--- src/rtl/mem_pkg.sv ---
// mem_pkg: shared FSM state type, RV32 load/store size codes and the access legality check
package mem_pkg;
    typedef enum logic [1:0] {S_IDLE, S_REQ, S_WAIT, S_RESP} state_e;
    localparam logic [2:0] F3_B  = 3'b000;
    localparam logic [2:0] F3_H  = 3'b001;
    localparam logic [2:0] F3_W  = 3'b010;
    localparam logic [2:0] F3_BU = 3'b100;
    localparam logic [2:0] F3_HU = 3'b101;
    // Flags both unknown size codes and accesses that straddle their natural alignment.
    function automatic logic misaligned(input logic [2:0] f3, input logic [1:0] a);
        logic illegal;
        illegal = (f3[1:0] == 2'b11) || (f3[2:1] == 2'b11);
        return illegal || (f3[1:0] == 2'b01 && a[0]) || (f3[1:0] == 2'b10 && a != 2'b00);
    endfunction
endpackage

--- src/rtl/mem_lane_align.sv ---
// mem_lane_align: byte-enable, store lane steering and load shift from size code and address low bits
module mem_lane_align
    import mem_pkg::*;
(
    input  logic [2:0]  funct3_i,
    input  logic [1:0]  addr_lo_i,
    input  logic [31:0] wdata_i,
    output logic [3:0]  be_o,
    output logic [31:0] wdata_o,
    output logic [4:0]  rshift_o
);
    always_comb begin
        be_o     = funct3_i[1:0] == F3_B[1:0] ? 4'b0001 << addr_lo_i :
                   funct3_i[1:0] == F3_H[1:0] ? 4'b0011 << addr_lo_i : 4'b1111;
        wdata_o  = funct3_i[1:0] == F3_B[1:0] ? {4{wdata_i[7:0]}} :
                   funct3_i[1:0] == F3_H[1:0] ? {2{wdata_i[15:0]}} : wdata_i;
        rshift_o = {addr_lo_i, 3'b000};
    end
endmodule

--- src/rtl/mem_access_unit.sv ---
// mem_access_unit: single-outstanding load/store bridge from core requests to a gnt/rvalid memory port
module mem_access_unit
    import mem_pkg::*;
#(
    parameter int TIMEOUT_CYCLES = 16
) (
    input  logic        clk,
    input  logic        rst_n,
    input  logic        req_valid,
    output logic        req_ready,
    input  logic        req_we,
    input  logic [2:0]  req_funct3,
    input  logic [31:0] req_addr,
    input  logic [31:0] req_wdata,
    output logic        resp_valid,
    output logic [31:0] resp_rdata,
    output logic        resp_err,
    output logic        mem_req,
    output logic        mem_we,
    output logic [31:0] mem_addr,
    output logic [3:0]  mem_be,
    output logic [31:0] mem_wdata,
    input  logic        mem_gnt,
    input  logic        mem_rvalid,
    input  logic [31:0] mem_rdata
);
    localparam int CW = $clog2(TIMEOUT_CYCLES + 1);
    localparam logic [CW-1:0] TO_LAST = CW'(TIMEOUT_CYCLES - 1);

    state_e      state_q, state_d;
    logic        we_q, we_d, err_q, err_d;
    logic [2:0]  f3_q, f3_d;
    logic [31:0] addr_q, addr_d, wdata_q, wdata_d, rdata_q, rdata_d;
    logic [CW-1:0] cnt_q, cnt_d;
    logic [3:0]  lane_be;
    logic [4:0]  rshift;
    logic        timeout;

    mem_lane_align u_align (
        .funct3_i (f3_q),
        .addr_lo_i(addr_q[1:0]),
        .wdata_i  (wdata_q),
        .be_o     (lane_be),
        .wdata_o  (mem_wdata),
        .rshift_o (rshift)
    );

    assign timeout    = cnt_q == TO_LAST;
    assign req_ready  = state_q == S_IDLE;
    assign mem_req    = state_q == S_REQ;
    assign mem_we     = mem_req & we_q;
    assign mem_be     = mem_req ? lane_be : 4'b0000;
    assign mem_addr   = {addr_q[31:2], 2'b00};
    assign resp_valid = state_q == S_RESP;
    assign resp_err   = err_q;
    assign resp_rdata = rdata_q;

    always_comb begin
        state_d = state_q;
        we_d    = we_q;
        f3_d    = f3_q;
        addr_d  = addr_q;
        wdata_d = wdata_q;
        err_d   = err_q;
        rdata_d = rdata_q;
        cnt_d   = cnt_q;
        case (state_q)
            S_IDLE: if (req_valid) begin
                we_d    = req_we;
                f3_d    = req_funct3;
                addr_d  = req_addr;
                wdata_d = req_wdata;
                err_d   = misaligned(req_funct3, req_addr[1:0]);
                cnt_d   = '0;
                state_d = err_d ? S_RESP : S_REQ;
            end
            S_REQ: begin
                cnt_d = cnt_q + 1'b1;
                if (mem_gnt) state_d = we_q ? S_RESP : S_WAIT;
                else if (timeout) begin
                    err_d   = 1'b1;
                    state_d = S_RESP;
                end
            end
            S_WAIT: begin
                cnt_d = cnt_q + 1'b1;
                if (mem_rvalid) begin
                    rdata_d = mem_rdata >> rshift;
                    state_d = S_RESP;
                end else if (timeout) begin
                    err_d   = 1'b1;
                    state_d = S_RESP;
                end
            end
            default: state_d = S_IDLE;
        endcase
    end

    always_ff @(posedge clk or negedge rst_n) begin
        if (!rst_n) begin
            state_q <= S_IDLE;
            we_q    <= 1'b0;
            f3_q    <= '0;
            addr_q  <= '0;
            wdata_q <= '0;
            err_q   <= 1'b0;
            rdata_q <= '0;
            cnt_q   <= '0;
        end else begin
            state_q <= state_d;
            we_q    <= we_d;
            f3_q    <= f3_d;
            addr_q  <= addr_d;
            wdata_q <= wdata_d;
            err_q   <= err_d;
            rdata_q <= rdata_d;
            cnt_q   <= cnt_d;
        end
    end
endmodule

--- config.mk ---
export PLATFORM = asap7
export DESIGN_NAME = mem_access_unit
export DESIGN_NICKNAME = d
export VERILOG_FILES = /design/src/rtl/mem_pkg.sv /design/src/rtl/mem_lane_align.sv /design/src/rtl/mem_access_unit.sv
export SDC_FILE = /design/constraint.sdc
export NUM_CORES = 1
export LEC_CHECK = 0
export BUFFER_PORTS_ARGS = -buffer_cell BUFx4_ASAP7_75t_R
export CORE_MARGIN = 1
export CORE_UTILIZATION = 45
export CORNER = TC
export CTS_CLUSTER_SIZE = 28
export DETAILED_ROUTE_END_ITERATION = 10
export GPL_ROUTABILITY_DRIVEN = 1
export PLACE_DENSITY = 0.7
export RECOVER_POWER = 100
export SYNTH_ARGS = -nofsm -noshare
export SYNTH_HDL_FRONTEND = slang
export SYNTH_HIERARCHICAL = 1
export SYNTH_MINIMUM_KEEP_SIZE = 0
export SYNTH_SLANG_ARGS = --single-unit
--- constraint.sdc ---
# times in ps, capacitances in fF
create_clock -name clk -period 360 [get_ports clk]
set_input_delay 36 -clock clk [delete_from_list [all_inputs] [get_ports clk]]
set_output_delay 36 -clock clk [all_outputs]
set_load 2 [all_outputs]
==> results.yml, run 1 <==
status:
  status: "complete, but fails checks"
  violations: "capacitance limit, slew limit"
pwr:
  power_density_nw_per_um2: 16700
  power_switching_uw: 910
  swShare_pct: 39.8
  p_comb_share_pct: 61.4
  ir_drop_v: 0.00756
  seqPwrFrac_pct: 30.4
  p_clk_share_pct: 8.2
  p_leak_nw: 99.0
  p_int_mw: 1.38
finish:
  drive_gt1_share_pct: 39.5
  antenna_cells: 0
  final_area_um2: 137
  fillerInstances: 1330
  seqCellArea_um2: 40.6
  fin_nets: 1303
  multiInputGateArea_um2: 52.2
  area_growth_syn_to_layout_pct: 26.3
setup_path:
  critPathLaunchType: "register"
  ff2ff_path_depth: 5
  reg2reg_from: "state_q[1]"
  cp.required_ps: 324
  worstPathArrival_ps: 301
  path_class: "register to output port"
  cp_max_fo: 16
  rrSetupSlack_ps: 33
  r2r_end: "addr_q[24]"
  cp-end-kind: "output port"
grt:
  first_global_vias: 8046
  grt_max_degree: 108
  grt_overflow: 0
  grt_pass1_wl_um: 4040
  grt_usage_pct: 10.1
sta:
  max_clock_freq_mhz: 2970
  setup_violations: 0
  fin_crit_sh_pct: 93.6
  max-slew-margin-rel_pct: -57.1
  rsz0062_at_grt: "false"
  setup_tns_ps: 0
  fin_ws_ps: 23.1
  period_needed_ps: 337
  finalHoldViolCount: 0
  tightest_slew_ps: 503
  report.final.slew_viol_count: 108
  skew_ps: 4.80
routing:
  viasPerCell: 6.66
  drtIter0Drc: 250
  vias: 8776
  drcViolationCount: 0
  antenna_left: 0
  dr.pass1.iters: 4
  routed_wl_um: 2570
  avgRoutedWirePerCell_um: 1.95
clock_tree:
  numCtsBuffers: 9
  path_clk_slew_ps: 34
  cts_max_level: 3
  clockBufferDepth: 2
  cts_tree: "done"
  insertion_delay_ps: 68
  cts_root_buf: "BUFx4"
  clock-sinks: 107
floorplan:
  dieHeight_um: 17.5
  io_pins: 210
  core_um2: 238
  die_x_um: 17.5
  design.die.area_um2: 307
  initial_core_util_pct: 45.6
  rows: 57
synthesis:
  synth_area_per_cell_um2: 0.120
  postSynthCellCount: 899
  synth_warnings: 33
  syn_area_um2: 108
placement:
  dp_hpwl_um: 1970
  pre_cts_slack_ps: 71.6
  place_area_um2: 130
  portBuffers: 207
  gp_congestion: 0.602
hold_path:
  hp-start: "req_addr[20]"
  min_path_cells: 3
  holdPathEnd: "addr_q[20]"
  hold_path_class: "input pin to register"
run:
  max-cap-violations: 1
flip-flops by register name, indices dropped and copies added, names as in the netlist:
register and count:
wdata_q 32, cnt_q 5, resp_err 1, we_q 1, resp_rdata 32, f3_q 2
state_q 2, addr_q 32
worst max-delay path by stage:
stage | from | end | cells past startpoint
3_3_place_gp | addr_q[0] | resp_rdata[6] | 7
5_1_grt | addr_q[0] | mem_be[2] | 7
4_1_cts | addr_q[0] | mem_be[2] | 7
3_5_place_dp | addr_q[0] | resp_rdata[6] | 7
6_report | f3_q[1] | mem_wdata[21] | 4
2_1_floorplan | addr_q[0] | resp_rdata[14] | 8
what timing repair did:
item,CTS,global route
setup buffers,0,0
setup endpoints to repair,23,10
resized for setup,3,4
hold buffers,68,1
hold endpoints to repair,68,1
pin swaps,0,0
power by group through the flow:
stage / clock network, mW / registers (mW) / logic, mW
final: 0.188 / 0.695 / 1.40
after global routing: 0.201 / 0.706 / 1.47
after CTS: 0.193 / 0.696 / 1.40
after detailed placement: 0 / 0.707 / 1.39
after global placement: 0 / 0.705 / 1.38
after floorplan: 0 / 0.681 / 1.06
per-layer routing:
metal	vias up	global-route usage, %	routed length [µm]
M6	0	0	0
M2	4688	24.5	966
M7	-	0	0
M4	127	2.67	274
M1	3422	-	-
M5	0	2.82	117
M3	539	19.5	1210
metrics by stage:
| stage | instances | total power, mW | util [%] | hold WS (ps) |
|---|---|---|---|---|
| floorplan | 1008 | 1.74 | - | 14.8 |
| global placement | 1232 | 2.09 | 54.6 | 56.2 |
| detailed placement | 1232 | 2.09 | 54.6 | 56.8 |
| CTS | 1316 | 2.29 | 57.5 | 2.67 |
| global route | 1317 | 2.38 | 57.5 | 0.254 |
| finish | 1317 | 2.29 | 57.5 | 5.33 |
worst max-delay path: stages (launching register included):
cell         delay, ps
DFFASRHQNx1         72
INVx2               32
INVx1               53
AO21x2              43
BUFx4               28
layout by cell type (no fill, tap or decap), types with 22 or more instances in the layout:
cell	instances
BUFx4	215
INVx1	147
AO21x1	128
DFFASRHQNx1	107
TIEHIx1	107
NOR2x1	74
BUFx2	73
OA211x2	67
OR3x1	55
NAND2x1	37
OA21x2	33
AND2x2	31
OR2x2	22
cell type report:
class	count	share of cell area, %
multi-input combinational	533	38.2
sequential	107	29.7
timing repair buffer	284	19.7
inverter	151	4.87
tie	112	3.58
tap	114	2.43
clock inverter	7	0.842
clock buffer	9	0.672
(Power assumes the default switching activity.)
==> run 2: changes to the inputs <==
==> constraint.sdc (replaced) <==
# times in ps, capacitances in fF
create_clock -name clk -period 360 [get_ports clk]
set_input_delay 54 -clock clk [delete_from_list [all_inputs] [get_ports clk]]
set_output_delay 54 -clock clk [all_outputs]
set_load 2 [all_outputs]
==> run 2 against run 1 <==
The flow finishes with violations (slew limit). Sequential share of layout area increased by 1.1 points. Clock power up 3%. Fmax shrank 3.4%. Sequential cell count unchanged. Critical path depth increased by 3. Global-route usage decreased by 0.39 points. Highest routed layer unchanged.
==> results.yml, run 2 (synthesized netlist as in run 1, its figures left out) <==
finish:
  fin_nets: 1238
  drive_gt1_share_pct: 36.0
  stdcell_count: 1251
  final_common_cell: "BUFx4"
  layout_common_cells: "BUFx4, INVx1, AO21x1, DFFASRHQNx1, TIEHIx1"
  area_growth_syn_to_layout_pct: 21.8
  antenna_cells: 0
  final_area_um2: 132
hold_path:
  hold_path_class: "input pin to register"
setup_path:
  cp.required_ps: 306
  critical_path.n_buffers_inverters: 4
  worstPathCellList: "INVx1 > BUFx10 > INVx1 > AO21x1 > OR2x2 > AND3x1 > BUFx4"
  rrSetupSlack_ps: 22
  cp_top_family: "buffers and inverters"
  path_class: "register to output port"
  critPathLaunchType: "register"
  slowest_delay_ps: 67
  cp-end-kind: "output port"
  worstPathArrival_ps: 295
  critPathMostFrequentCell: "INVx1"
  slowest_stage: "DFFASRHQNx1"
  cp_max_fo: 34
grt:
  grt_usage_pct: 9.66
  grt_pass1_wl_um: 3840
  top_usage_layer: "M2"
  use_m4_pct: 2.30
  first_global_vias: 7444
  grt_util_m2_pct: 23.7
  grt_max_degree: 96
  grt_overflow: 0
  gr-usage-m3_pct: 17.8
sta:
  setup_violations: 0
  period_needed_ps: 349
  max-slew-margin-rel_pct: -0.199
  skew_ps: 5.57
  setup_tns_ps: 0
  finalHoldViolCount: 0
  report.final.slew_viol_count: 23
  max_clock_freq_mhz: 2870
  fin_crit_sh_pct: 96.9
  whs_ps: 3.86
  tightest_slew_ps: 321
floorplan:
  design.die.area_um2: 307
  io_pins: 210
  rows: 57
  die_x_um: 17.5
  dieHeight_um: 17.5
  core_um2: 238
  initial_core_util_pct: 45.6
clock_tree:
  clockBufferDepth: 2
  path_clk_slew_ps: 36
  numCtsBuffers: 9
  clock-sinks: 107
  insertion_delay_ps: 69
  cts_max_level: 3
  cts_tree: "done"
  cts_root_buf: "BUFx4"
placement:
  place_area_um2: 130
  portBuffers: 207
  gp_congestion: 0.578
  dp_hpwl_um: 1960
  dpl.cell_count: 1234
pwr:
  power_density_nw_per_um2: 17300
  ir_drop_v: 0.00745
  p_leak_nw: 94.7
  total_power_mw: 2.28
run:
  max-cap-violations: 0
routing:
  vias: 8578
  dr.pass1.iters: 4
  drtIter0Drc: 292
  antenna_left: 0
  routed_wl_um: 2540
  avgRoutedWirePerCell_um: 2.03
  drcViolationCount: 0
  viasPerCell: 6.86
status:
  violations: "slew limit"
  status: "complete, but fails checks"
==> run 2: changes by cell type in the layout (fill, tap and decap cells not counted) <==
cell          before  now
INVx1            147  146
INVx3              0    1
AO21x2             7    6
INVx2              4    5
INVx8              0    1
INVx4              2    1
BUFx3              3    2
BUFx10             1    3
CKINVDCx5p33       1    0
INVx5              3    1
AO21x1           128  129
BUFx2             73    9
BUFx6f             1    0
==> run 2: cell type report <==
class / count / area [µm²]
Fill cell: 1372 / 106
Multi-Input combinational cell: 533 / 52.2
Sequential cell: 107 / 40.6
Timing Repair Buffer: 219 / 22.3
Inverter: 151 / 6.68
Tie cell: 112 / 4.90
Tap cell: 114 / 3.32
Clock buffer: 10 / 1.12
Clock inverter: 5 / 0.758
==> run 2: worst register-to-register path: cells and delay by family, from the launching register on <==
| family | cells | stage delay (ps) |
|---|---|---|
| buffers and inverters | 2 | 153 |
| DFF | 1 | 68 |
| AOI/OAI and AO/OA | 1 | 29 |
| and+or+nand+nor | 2 | 86 |
==> run 2: through the flow <==
stage                     utilization (%)  setup slack (ps)
after CTS                            55.5              2.59
after floorplan                         -              75.9
final                                55.5              11.2
after global routing                 55.5           -0.0874
after detailed placement             54.7              57.1
after global placement               54.7              60.1
==> run 2: path summary, 6_finish.rpt <==
check,startpoint,end,cells past startpoint
max,addr_q[0],mem_be[2],7
min,req_addr[18],addr_q[18],2
max reg2reg,state_q[1],addr_q[8],5
min reg2reg,resp_err,resp_err,1
max in group asynchronous,rst_n,wdata_q[4],3
min in group asynchronous,rst_n,addr_q[20],2
==> run 2: routing by layer <==
layer | up-vias | part of all wire [%] | wire [µm]
M1 | 3291 | - | -
M2 | 4584 | 39 | 985
M3 | 562 | 45 | 1130
M4 | 141 | 10 | 265
M5 | 0 | 6.1 | 154
M6 | 0 | 0 | 0
M7 | - | 0 | 0
==> run 2: timing repair <==
action / 4_1_cts / 5_1_grt
setup buffers: 0 / 1
resized for setup: 3 / 1
hold buffers: 1 / 0
endpoints found under the hold margin: 34 / 0
pin swaps: 0 / 0
setup endpoints to repair: 27 / 3
==> run 2: report_power, final <==
group          total [mW]  internal, mW  switching, mW  leakage, nW
clock               0.193        0.0667          0.126         2.07
combinational        1.40         0.741          0.662         74.7
sequential          0.685         0.571          0.114         17.9
total                2.28          1.38          0.902         94.7
==> run 3: changes to the inputs <==
--- a/config.mk
+++ b/config.mk
@@ -6,6 +6,7 @@
 export NUM_CORES = 1
 export LEC_CHECK = 0
 export BUFFER_PORTS_ARGS = -buffer_cell BUFx4_ASAP7_75t_R
+export CORE_ASPECT_RATIO = 0.9
 export CORE_MARGIN = 1
 export CORE_UTILIZATION = 45
 export CORNER = TC
==> run 3 against run 2 <==
The run now ends clean. Combinational power barely moved. Core utilization barely moved. Die area barely moved. Wire length rose by 2.4%. Critical path type unchanged. Largest cell class unchanged.
==> results.yml, run 3 (synthesized netlist as in run 1, its figures left out) <==
sta:
  skew_ps: 4.29
  setup_violations: 0
  max-slew-margin-rel_pct: 23.6
  max_clock_freq_mhz: 2880
  tightest_slew_ps: 244
  report.final.slew_viol_count: 0
  fin_crit_sh_pct: 96.6
  finalHoldViolCount: 0
  fin_ws_ps: 12.4
  period_needed_ps: 348
pwr:
  ir_drop_v: 0.00953
  power_density_nw_per_um2: 17300
  p_leak_nw: 94.7
  total_power_mw: 2.28
floorplan:
  dieHeight_um: 16.7
  design.die.area_um2: 307
  rows: 54
  initial_core_util_pct: 45.5
  die_x_um: 18.4
  io_pins: 210
  core_um2: 238
setup_path:
  cp-end-kind: "output port"
  cp_max_fo: 18
  path_class: "register to output port"
  critPathLaunchType: "register"
  cp.required_ps: 306
  worstPathArrival_ps: 294
finish:
  drive_gt1_share_pct: 36.3
  fin_nets: 1242
  stdcell_count: 1250
  area_growth_syn_to_layout_pct: 21.8
  layout_common_cells: "BUFx4, INVx1, AO21x1, DFFASRHQNx1, TIEHIx1"
  final_common_cell: "BUFx4"
  final_area_um2: 132
  fillerInstances: 1392
  antenna_cells: 0
status:
  status: "completed"
grt:
  grt_max_degree: 105
  grt_pass1_wl_um: 3950
  grt_usage_pct: 9.99
  grt_overflow: 0
  first_global_vias: 7421
routing:
  vias: 8733
  routed_wl_um: 2600
  antenna_left: 0
  viasPerCell: 6.99
  drcViolationCount: 0
  dr.pass1.iters: 4
  avgRoutedWirePerCell_um: 2.08
  drtIter0Drc: 265
placement:
  place_area_um2: 130
  gp_congestion: 0.580
  pre_cts_slack_ps: 49.4
  dpl.cell_count: 1229
  portBuffers: 207
  dp_hpwl_um: 2020
clock_tree:
  cts_tree: "done"
  cts_root_buf: "BUFx4"
  clock-sinks: 107
  insertion_delay_ps: 67
  path_clk_slew_ps: 34
  clockBufferDepth: 2
  numCtsBuffers: 9
  cts_max_level: 3
hold_path:
  hold_path_class: "input pin to register"
run:
  max-cap-violations: 0
## run 3: cell count changes in the layout (fill, tap and decap cells not counted), moves of 2 or more
cell | previous run | this run
BUFx10 | 3 | 0
BUFx2 | 9 | 14
BUFx6f | 0 | 2
INVx2 | 5 | 3
## run 3: cell type report
type                            instances  area, µm²  share of cell area, %
Multi-Input combinational cell        533       52.2                   39.6
Sequential cell                       107       40.6                   30.8
Timing Repair Buffer                  223       22.5                   17.0
Inverter                              151       6.71                   5.09
Tie cell                              112       4.90                   3.71
Tap cell                              108       3.15                   2.39
Clock buffer                           12       1.24                  0.940
Clock inverter                          4      0.627                  0.475
## run 3: report_power, final
group | switching [mW] | internal (mW) | leakage (nW) | total, mW
registers | 0.121 | 0.571 | 17.9 | 0.692
clock network | 0.122 | 0.0672 | 1.96 | 0.189
logic | 0.661 | 0.743 | 74.8 | 1.40
## run 3: stage by stage
| step | TNS (ps) | hold WS, ps | utilization, % |
|---|---|---|---|
| 2_1_floorplan | 0 | 32.8 | - |
| 3_3_place_gp | 0 | 57.5 | 54.6 |
| 3_5_place_dp | 0 | 58.1 | 54.6 |
| 4_1_cts | 0 | 4.56 | 55.4 |
| 5_1_grt | -0.271 | 0.175 | 55.5 |
| 6_report | 0 | 5.67 | 55.5 |
## run 3: routing by layer
metal / up-vias / track usage, % / wire length (µm)
M1: 3300 / - / -
M2: 4646 / 26.0 / 1040
M3: 632 / 16.8 / 1110
M4: 153 / 2.72 / 279
M5: 2 / 4.05 / 163
M6: 0 / 0 / 0
M7: - / 0 / 0
## run 3: final timing paths
| check | start | end | slack [ps] | cells after the start |
|---|---|---|---|---|
| worst max-delay path | f3_q[1] | mem_wdata[8] | 12 | 5 |
| worst min register to register | resp_rdata[27] | resp_rdata[27] | 57 | 1 |
| min in group asynchronous | rst_n | wdata_q[1] | 30 | 3 |
| worst min-delay path | req_addr[16] | addr_q[16] | 6 | 2 |
| worst max register to register | state_q[1] | addr_q[13] | 30 | 4 |
| max in group asynchronous | rst_n | resp_rdata[14] | 156 | 4 |
## run 3: critical path, cell delays in order (launching register included)
cell and delay [ps]:
DFFASRHQNx1 73, INVx3 27, BUFx6f 31, NOR2x1 31, AO21x1 30, BUFx4 27
## run 3: what timing repair did
item / CTS / global route
setup endpoints to repair: 27 / 11
hold endpoints to repair: 28 / 2
pin swaps: 0 / 0
setup buffers: 0 / 2
gates cloned: 0 / 0
hold buffers: 1 / 2
resized for setup: 3 / 3
